## src/rtl/fifo_s1_sf_if.sv

```systemverilog
// Handshake and status bundle for the single-clock static-flag FIFO.
// The producer/credit side drives the master modport; the FIFO takes the slave modport.
interface fifo_s1_sf_if #(
  parameter int WIDTH = 16
) ();
  logic             push_req_n;
  logic             pop_req_n;
  logic             diag_n;
  logic [WIDTH-1:0] data_in;
  logic             empty;
  logic             almost_empty;
  logic             half_full;
  logic             almost_full;
  logic             full;
  logic             error;
  logic [WIDTH-1:0] data_out;

  modport master (
    output push_req_n, pop_req_n, diag_n, data_in,
    input  empty, almost_empty, half_full, almost_full, full, error, data_out
  );

  modport slave (
    input  push_req_n, pop_req_n, diag_n, data_in,
    output empty, almost_empty, half_full, almost_full, full, error, data_out
  );
endinterface

```

## src/rtl/fifo_s1_sf.sv

```systemverilog
// Single-clock synchronous FIFO with count-derived status flags.
// Serves as the per-port NoC router output buffer; push/pop requests are active-low.
module fifo_s1_sf #(
  parameter int WIDTH    = 16,
  parameter int DEPTH    = 5,
  parameter int AE_LEVEL = 1,
  parameter int AF_LEVEL = 1,
  parameter int ERR_MODE = 0
) (
  input  logic         clk,
  input  logic         rst,
  fifo_s1_sf_if.slave  bus
);

  localparam int PW = (DEPTH > 1) ? $clog2(DEPTH) : 1;
  localparam int CW = $clog2(DEPTH + 1);

  localparam logic [PW-1:0] PTR_MAX_C  = PW'(DEPTH - 1);
  localparam logic [CW-1:0] DEPTH_C    = CW'(DEPTH);
  localparam logic [CW-1:0] AE_C       = CW'(AE_LEVEL);
  localparam logic [CW-1:0] AF_C       = CW'(DEPTH - AF_LEVEL);
  localparam logic [CW-1:0] HF_C       = CW'((DEPTH + 1) / 2);

  logic [WIDTH-1:0] mem_r [DEPTH];
  logic [PW-1:0]    wr_ptr_r;
  logic [PW-1:0]    rd_ptr_r;
  logic [CW-1:0]    count_r;
  logic             error_r;

  logic             empty_s;
  logic             full_s;
  logic             push_s;
  logic             pop_s;
  logic             do_push_s;
  logic             do_pop_s;
  logic             err_s;
  logic [CW-1:0]    count_nxt_s;

  // Pointers wrap explicitly so DEPTH need not be a power of two.
  function automatic logic [PW-1:0] next_ptr(input logic [PW-1:0] p);
    if (p == PTR_MAX_C) begin
      return {PW{1'b0}};
    end else begin
      return p + PW'(1);
    end
  endfunction

  assign empty_s = (count_r == {CW{1'b0}});
  assign full_s  = (count_r == DEPTH_C);
  assign push_s  = ~bus.push_req_n;
  assign pop_s   = ~bus.pop_req_n;

  // Decide which requests are honoured and whether this cycle over/underflows.
  always_comb begin
    do_pop_s    = 1'b0;
    do_push_s   = 1'b0;
    err_s       = 1'b0;
    count_nxt_s = count_r;
    do_pop_s    = pop_s & ~empty_s;
    // A push into a full FIFO is only legal when a pop frees the slot in the same cycle.
    do_push_s   = push_s & (~full_s | pop_s);
    err_s       = (push_s & ~pop_s & full_s) | (pop_s & empty_s);
    if (do_push_s && !do_pop_s) begin
      count_nxt_s = count_r + CW'(1);
    end else if (do_pop_s && !do_push_s) begin
      count_nxt_s = count_r - CW'(1);
    end else begin
      count_nxt_s = count_r;
    end
  end

  // Storage, pointers, occupancy count and error state.
  always_ff @(posedge clk) begin
    if (rst) begin
      for (int i = 0; i < DEPTH; i++) begin
        mem_r[i] <= {WIDTH{1'b0}};
      end
      wr_ptr_r <= {PW{1'b0}};
      rd_ptr_r <= {PW{1'b0}};
      count_r  <= {CW{1'b0}};
      error_r  <= 1'b0;
    end else if (!bus.diag_n) begin
      wr_ptr_r <= {PW{1'b0}};
      rd_ptr_r <= {PW{1'b0}};
      count_r  <= {CW{1'b0}};
      error_r  <= 1'b0;
    end else begin
      if (do_push_s) begin
        mem_r[wr_ptr_r] <= bus.data_in;
        wr_ptr_r        <= next_ptr(wr_ptr_r);
      end
      if (do_pop_s) begin
        rd_ptr_r <= next_ptr(rd_ptr_r);
      end
      count_r <= count_nxt_s;
      if (ERR_MODE == 0) begin
        error_r <= error_r | err_s;
      end else begin
        error_r <= err_s;
      end
    end
  end

  // Flags decode the count register only, so they carry no input-to-output paths.
  assign bus.empty        = empty_s;
  assign bus.almost_empty = (count_r <= AE_C);
  assign bus.half_full    = (count_r >= HF_C);
  assign bus.almost_full  = (count_r >= AF_C);
  assign bus.full         = full_s;
  assign bus.error        = error_r;
  assign bus.data_out     = mem_r[rd_ptr_r];

endmodule

```

## src/flat_wrapper.sv

```systemverilog
// flat-port wrapper written by rule: the top's interface ports become plain ports
module fifo_s1_sf_flat 
#(
  parameter int WIDTH    = 16,
  parameter int DEPTH    = 5,
  parameter int AE_LEVEL = 1,
  parameter int AF_LEVEL = 1,
  parameter int ERR_MODE = 0
)
  (clk, rst, bus_push_req_n, bus_pop_req_n, bus_diag_n, bus_data_in, bus_empty, bus_almost_empty, bus_half_full, bus_almost_full, bus_full, bus_error, bus_data_out);
  fifo_s1_sf_if #(.WIDTH(WIDTH)) bus_i ();
  input  logic clk;
  input  logic rst;
  input wire logic [$bits(bus_i.push_req_n)-1:0] bus_push_req_n;
  input wire logic [$bits(bus_i.pop_req_n)-1:0] bus_pop_req_n;
  input wire logic [$bits(bus_i.diag_n)-1:0] bus_diag_n;
  input wire logic [$bits(bus_i.data_in)-1:0] bus_data_in;
  output wire logic [$bits(bus_i.empty)-1:0] bus_empty;
  output wire logic [$bits(bus_i.almost_empty)-1:0] bus_almost_empty;
  output wire logic [$bits(bus_i.half_full)-1:0] bus_half_full;
  output wire logic [$bits(bus_i.almost_full)-1:0] bus_almost_full;
  output wire logic [$bits(bus_i.full)-1:0] bus_full;
  output wire logic [$bits(bus_i.error)-1:0] bus_error;
  output wire logic [$bits(bus_i.data_out)-1:0] bus_data_out;
  assign bus_i.push_req_n = bus_push_req_n;
  assign bus_i.pop_req_n = bus_pop_req_n;
  assign bus_i.diag_n = bus_diag_n;
  assign bus_i.data_in = bus_data_in;
  assign bus_empty = bus_i.empty;
  assign bus_almost_empty = bus_i.almost_empty;
  assign bus_half_full = bus_i.half_full;
  assign bus_almost_full = bus_i.almost_full;
  assign bus_full = bus_i.full;
  assign bus_error = bus_i.error;
  assign bus_data_out = bus_i.data_out;
  fifo_s1_sf #(.WIDTH(WIDTH), .DEPTH(DEPTH), .AE_LEVEL(AE_LEVEL), .AF_LEVEL(AF_LEVEL), .ERR_MODE(ERR_MODE)) u_core (.clk(clk), .rst(rst), .bus(bus_i));
endmodule
```

## config.mk

```make
export PLATFORM = ihp-sg13g2
export DESIGN_NAME = fifo_s1_sf_flat
export DESIGN_NICKNAME = d
export VERILOG_FILES = /design/src/rtl/fifo_s1_sf_if.sv /design/src/rtl/fifo_s1_sf.sv /design/src/flat_wrapper.sv
export SDC_FILE = /design/constraint.sdc
export NUM_CORES = 1
export LEC_CHECK = 0
export BUFFER_PORTS_ARGS = -buffer_cell sg13g2_buf_2
export CELL_PAD_IN_SITES_DETAIL_PLACEMENT = 1
export CELL_PAD_IN_SITES_GLOBAL_PLACEMENT = 2
export CORE_AREA = 18 18 238 154
export DETAILED_ROUTE_END_ITERATION = 16
export DIE_AREA = 0 0 256 172
export GPL_TIMING_DRIVEN = 0
export PLACE_DENSITY = 0.79
export SYNTH_ARGS = -nofsm -noshare
export SYNTH_HDL_FRONTEND = slang
export SYNTH_SLANG_ARGS = --single-unit
```

## constraint.sdc

```tcl
create_clock -name clk -period 1.3 [get_ports clk]
set_clock_uncertainty 0.05 [all_clocks]
set_input_delay 0.13 -clock clk [delete_from_list [all_inputs] [get_ports clk]]
set_output_delay 0.13 -clock clk [all_outputs]
set_load 0.05 [all_outputs]
```

==> results_dict.tcl, run 1 <==
set metrics [dict create \
    status "complete, but fails checks" \
    synthCells 537 \
    crit_path_top_delay_cell "dfrbpq_2" \
    diodes 0 \
    drive_above_1_share_pct 18.4 \
    critPathMaxFanout 4 \
    vias 4838 \
    post_drt_wl_per_cell_um 36.0 \
    io_buffers 23 \
    ys_types 29 \
    via_per_inst 5.81 \
    synth.top_cell.area_share_pct 53.6 \
    fin_util_pct 60.4 \
    fin_crit_sh_pct 114 \
    grt_max_degree 17 \
    io_pins 43 \
    slew_violations 0 \
    crit_family "multiplexers" \
    fmax_mhz 675 \
    crit_path_end_kind "output pin" \
    drtPass1Iterations 4 \
    setup.worst_path.end "bus_data_out[0]" \
    drt_iter0_drc 182 \
    worstSetupPathType "reg -> out" \
    cts_tree "built" \
    overflow 0 \
    die_w_um 256 \
    worstMarginPinSlew_ns 0.324 \
    start_kind "register" \
    ys_ff_latch 141 \
    hold_viol_final 0 \
    stdcell_count 833 \
    cts-root-buf "buf_8" \
    r2r_slack_ns 0.02 \
    synthTopCellsByArea "dfrbpq_1, mux2_1, mux4_1" \
    yosysSeqAreaShare_pct 53.6 \
    path_depth 5 \
    cts_sinks 141 \
    rsz0062_at_grt "yes" \
    critPathArrivalTime_ns 1.30 \
    placed_cells 730 \
    p_leak_uw 0.794 \
    crit_buf_inv 3 \
    worst_slack_ns -0.181 \
    stdcell_area_um2 17500 \
    antenna_found_initial 0 \
    yosysTopAreaCell "dfrbpq_1" \
    cpMostUsedCell "buf_8" \
    cp.required_ns 1.12 \
    reg2reg_depth 7 \
    num-nets-final 843 \
    dpl_cell_area_um2 14300 \
    cp_slowest_stage_delay_ns 0.23 \
    die_y_um 172 \
    whs_ns 0.0111 \
    areaGrowthSynthToFinish_pct 36.0 \
    postRouteWirelength_um 30000 \
    grt_pass1_wl_um 43900 \
    cap_violations 0 \
    gp_congestion 0.460 \
    finalCriticalPeriod_ns 1.48 \
    route.detailed.drc 0 \
    grt_pass1_vias 5426 \
    clk_pin_slew_ns 0.03 \
    power_density_nw_per_um2 670 \
    r2r_end "u_core.mem_r[7][12]$_DFFE_PP_" \
    cts_buffers 49 \
    violations "max-fanout violations, negative setup slack" \
    dp_hpwl_um 20500 \
    yosys_warnings 1 \
    syn_avg_cell_area_um2 24.0 \
    track_usage_pct 9.17 \
    cts_max_level 5 \
    taps 0 \
    core_um2 29000 \
    syn_area_um2 12900 \
    crit-reg2reg-launch "u_core.wr_ptr_r[0]$_SDFFE_PP0P_" \
    hp-class "in -> reg" \
    synth_ff_type "dfrbpq_1" \
    fin_total_pwr_uw 11700 \
    ys_top_cells_by_count "mux2_1, dfrbpq_1, nor2b_1" \
    ant_nets 0 \
    yosysMostFrequentCell "mux2_1" \
    maxSlewHeadroom_pct 87.1 \
    crit_chain "buf_8 -> buf_2 -> mux4_1 -> mux2_2 -> buf_8" \
    vdd_drop_max_v 0.00743 \
    start_util_pct 44.4 \
    dieArea_um2 44000 \
    finalSetupViolCount 16 \
    ctsLongestPathBuffers 3 \
    clock_latency_ns 0.37 \
    fanout_violations 1 \
    num_rows 35 \
]
-- final cells by class --
cell class	instances	area, um2
Multi-Input combinational cell	329	5310
Sequential cell	141	6920
Tie cell	141	1020
Timing Repair Buffer	101	1860
Clock buffer	49	1500
Inverter	7	38.1
Buffer	52	818
Fill cell	1651	11500
Clock inverter	13	70.8
-- layer usage --
layer	wire length, um	share of wire [%]	track usage, %	up-vias
Metal4	229	0.76	0.0813	2
Metal1	-	-	-	2495
Metal3	14400	48	15.9	38
Metal2	15300	51	21.3	2303
Metal5	58	0.19	0	-
-- worst min-delay path by stage --
stage | start | endpoint | cells past startpoint
2_1_floorplan | bus_diag_n | u_core.count_r[2]$_SDFFE_PP0P_ | 3
3_3_place_gp | u_core.bus.error$_SDFF_PP0_ | u_core.bus.error$_SDFF_PP0_ | 2
3_5_place_dp | u_core.bus.error$_SDFF_PP0_ | u_core.bus.error$_SDFF_PP0_ | 2
4_1_cts | bus_data_in[12] | u_core.mem_r[5][12]$_DFFE_PP_ | 2
5_1_grt | bus_data_in[5] | u_core.mem_r[6][5]$_DFFE_PP_ | 2
6_report | bus_data_in[2] | u_core.mem_r[4][2]$_SDFFCE_PN0P_ | 2
-- cells in the final DEF (no fill, tap or decap), drive strengths merged --
master       instances
nor2                 7
or4                  1
dfrbpq             141
nor4                 2
xnor2                1
a221oi               1
mux2               146
nand3b               1
and2                 2
and4                 3
or2                  2
nand4                3
buf                195
a21o                 3
tiehi              141
nor3                 5
nand2                3
nor2b               88
inv                 20
nand3                4
mux4                32
o21ai                7
dlygate4sd3          7
nand2b               3
a21oi               15
-- cell families (layout without fill, tap and decap cells) --
family	after synthesis	count (layout)	share of synthesized area (%)
and+or+nand+nor	124	124	8.88
AOI/OAI and AO/OA	26	26	2.00
DFF	141	141	53.6
buffers and inverters	66	222	5.40
xor gates and xnor gates	1	1	0.113
muxes	178	178	30.0
other	1	141	0.0563
-- where the power goes --
part           internal [uW]  switching, uW
Clock                   3680           1660
Combinational            190            273
Sequential              5930           14.8
-- through the flow --
stage / worst slack (ns) / setup TNS, ns
after detailed placement: -0.749 / -65.50
final: -0.181 / -2.44
after global placement: -0.207 / -3.93
after floorplan: 0.0252 / 0
after global routing: -0.262 / -6.41
after CTS: -0.203 / -2.82
-- state kept, by name (all words and copies together), names as in the netlist, named ones only --
name              cells
u_core.bus.error      1
u_core.wr_ptr_r       3
u_core.rd_ptr_r       3
u_core.count_r        3
u_core.mem_r        128
-- repair_timing --
action                                  CTS  global route
resized for setup                       117            37
hold endpoints to repair                  5             5
setup buffers                            24            18
pin swaps                                10             5
endpoints found under the setup margin  146           143
hold buffers                              5             2
Power figures use the tool's default switching activity.
==> run 2: changes to the inputs <==
- GPL_TIMING_DRIVEN: 0 -> 1
==> run 2 against run 1 <==
  * Highest routed layer is now Metal4
  * Critical path depth did not move
  * Largest power group unchanged
  * Die area did not move
  * Non-clock buffer count fell by 23
  * The flow still finishes with violations (max-fanout violations, negative setup slack)
  * Sequential power barely moved
  * Worst hold slack improved by 0.061 ns
==> results_dict.tcl, run 2 (same netlist as run 1, synthesis figures left out) <==
set metrics [dict create \
    status "complete, but fails checks" \
    violations "max-fanout violations, negative setup slack" \
    areaGrowthSynthToFinish_pct 29.4 \
    worst_slack_ns -0.126 \
    final_common_cell "mux2_1" \
    maxSlewHeadroom_pct 89.4 \
    pwr-share-seq_pct 50.9 \
    cts_sinks 141 \
    clock_latency_ns 0.37 \
    start_util_pct 44.4 \
    p_leak_uw 0.828 \
    largest_reg_flops 128 \
    ant_nets 0 \
    io_buffers 42 \
    gp_congestion 0.462 \
    dp_hpwl_um 17400 \
    fmax_mhz 701 \
    track_usage_pct 7.68 \
    via_per_inst 5.67 \
    post_drt_wl_per_cell_um 30.6 \
    cts_max_level 5 \
    dpl_cell_area_um2 14400 \
    route.detailed.drc 0 \
    power.internal_uw 9800 \
    die_w_um 256 \
    critPathArrivalTime_ns 1.25 \
    cts-root-buf "buf_8" \
    num-fill-cells 1692 \
    fin_crit_sh_pct 110 \
    finalSetupViolCount 16 \
    worstSetupPathType "reg -> out" \
    drive_above_1_share_pct 17.5 \
    overflow 0 \
    crit_path_top_delay_cell "mux4_1" \
    grt_max_degree 17 \
    cpMostUsedCell "buf_16" \
    swShare_pct 16.0 \
    drtPass1Iterations 4 \
    mostFrequentLayoutCells "mux2_1, tiehi, dfrbpq_1" \
    antenna_found_initial 0 \
    core_um2 29000 \
    largest_register "u_core.mem_r" \
    io_pins 43 \
    drt_iter0_drc 211 \
    hold_viol_final 0 \
    rsz0062_at_grt "yes" \
    cts_tree "built" \
    cp_slowest_stage_delay_ns 0.23 \
    critPathMaxFanout 8 \
    vdd_drop_max_v 0.0152 \
    worstMarginPinSlew_ns 0.265 \
    crit_chain "buf_16 -> buf_16 -> mux4_1 -> mux2_2 -> buf_8" \
    slew_violations 0 \
    dieArea_um2 44000 \
    fanout_violations 1 \
    cap_violations 0 \
    clk_pin_slew_ns 0.02 \
    fin_total_pwr_uw 11700 \
    die_y_um 172 \
    stdcell_count 810 \
    cp.required_ns 1.12 \
    switchingPower_uw 1870 \
    cts_buffers 49 \
    finalCriticalPeriod_ns 1.43 \
    whs_ns 0.0725 \
    start_kind "register" \
    vias 4595 \
    grt_pass1_wl_um 38500 \
    stdcell_area_um2 16700 \
    num_rows 35 \
    diodes 0 \
    p_comb_share_pct 3.8 \
    num-nets-final 820 \
    taps 0 \
    placed_cells 719 \
    postRouteWirelength_um 24800 \
    power_frac_clock_pct 45.2 \
    power_density_nw_per_um2 699 \
    crit_path_end_kind "output pin" \
    grt_pass1_vias 5348 \
    setup_tns_ns -1.68 \
    hp-class "in -> reg" \
    ctsLongestPathBuffers 3 \
]
-- run 2: changes by cell type in the layout (fill, tap and decap cells not counted), sizes merged --
cell / before / now
buf: 195 / 161
dlygate4sd3: 7 / 18
-- run 2: timing repair --
item                                    4_1_cts  5_1_grt
setup buffers                                 6        5
endpoints found under the setup margin       34       44
hold buffers                                 17        1
endpoints found under the hold margin       129        1
resized for setup                            34       19
pin swaps                                     3        4
-- run 2: path summary, 6_finish.rpt --
kind | from | slack [ns] | endpoint | cells after the start
min | rst | 0.07 | u_core.rd_ptr_r[2]$_SDFFE_PP0P_ | 4
max reg2reg | u_core.count_r[0]$_SDFFE_PP0P_ | 0.06 | u_core.mem_r[3][8]$_SDFFCE_PN0P_ | 5
min reg2reg | u_core.bus.error$_SDFF_PP0_ | 0.24 | u_core.bus.error$_SDFF_PP0_ | 2
max | register | -0.13 | bus_data_out[1] | 5
-- run 2: layout make-up --
type	count	area, um2	share of cell area (%)
Clock buffer	49	1500	9.01
Clock inverter	13	70.8	0.424
Inverter	7	38.1	0.228
Multi-Input combinational cell	329	5310	31.8
Sequential cell	141	6910	41.4
Tie cell	141	1020	6.13
Timing Repair Buffer	130	1840	11.0
-- run 2: layer usage --
| metal | global-route usage (%) | up-vias | share of wire (%) | wire length (um) |
|---|---|---|---|---|
| Metal5 | 0 | - | 0 | 0 |
| Metal4 | 0 | 0 | 0.79 | 196 |
| Metal3 | 12.6 | 33 | 45 | 11200 |
| Metal2 | 18.8 | 2124 | 54 | 13400 |
| Metal1 | - | 2438 | - | - |
-- run 2: critical path: cells and delay by family (launching register included) --
kind | cells | cell delay [ns]
mux | 2 | 0.40
flops | 1 | 0.20
buf+inv | 3 | 0.27
-- run 2: through the flow --
step                util (%)  setup slack [ns]
detailed placement      49.5            -0.123
floorplan                  -            0.0252
finish                  57.5            -0.126
global route            57.5            -0.223
CTS                     56.9            -0.178
global placement        49.5           -0.0561
-- run 2: power groups by stage --
stage / combinational (uW) / clock, uW / sequential, uW
after floorplan: 275 / 0 / 5990
after global placement: 361 / 0 / 5990
after detailed placement: 369 / 0 / 5990
after CTS: 426 / 5330 / 5940
after global routing: 487 / 5550 / 5940
final: 447 / 5280 / 5950
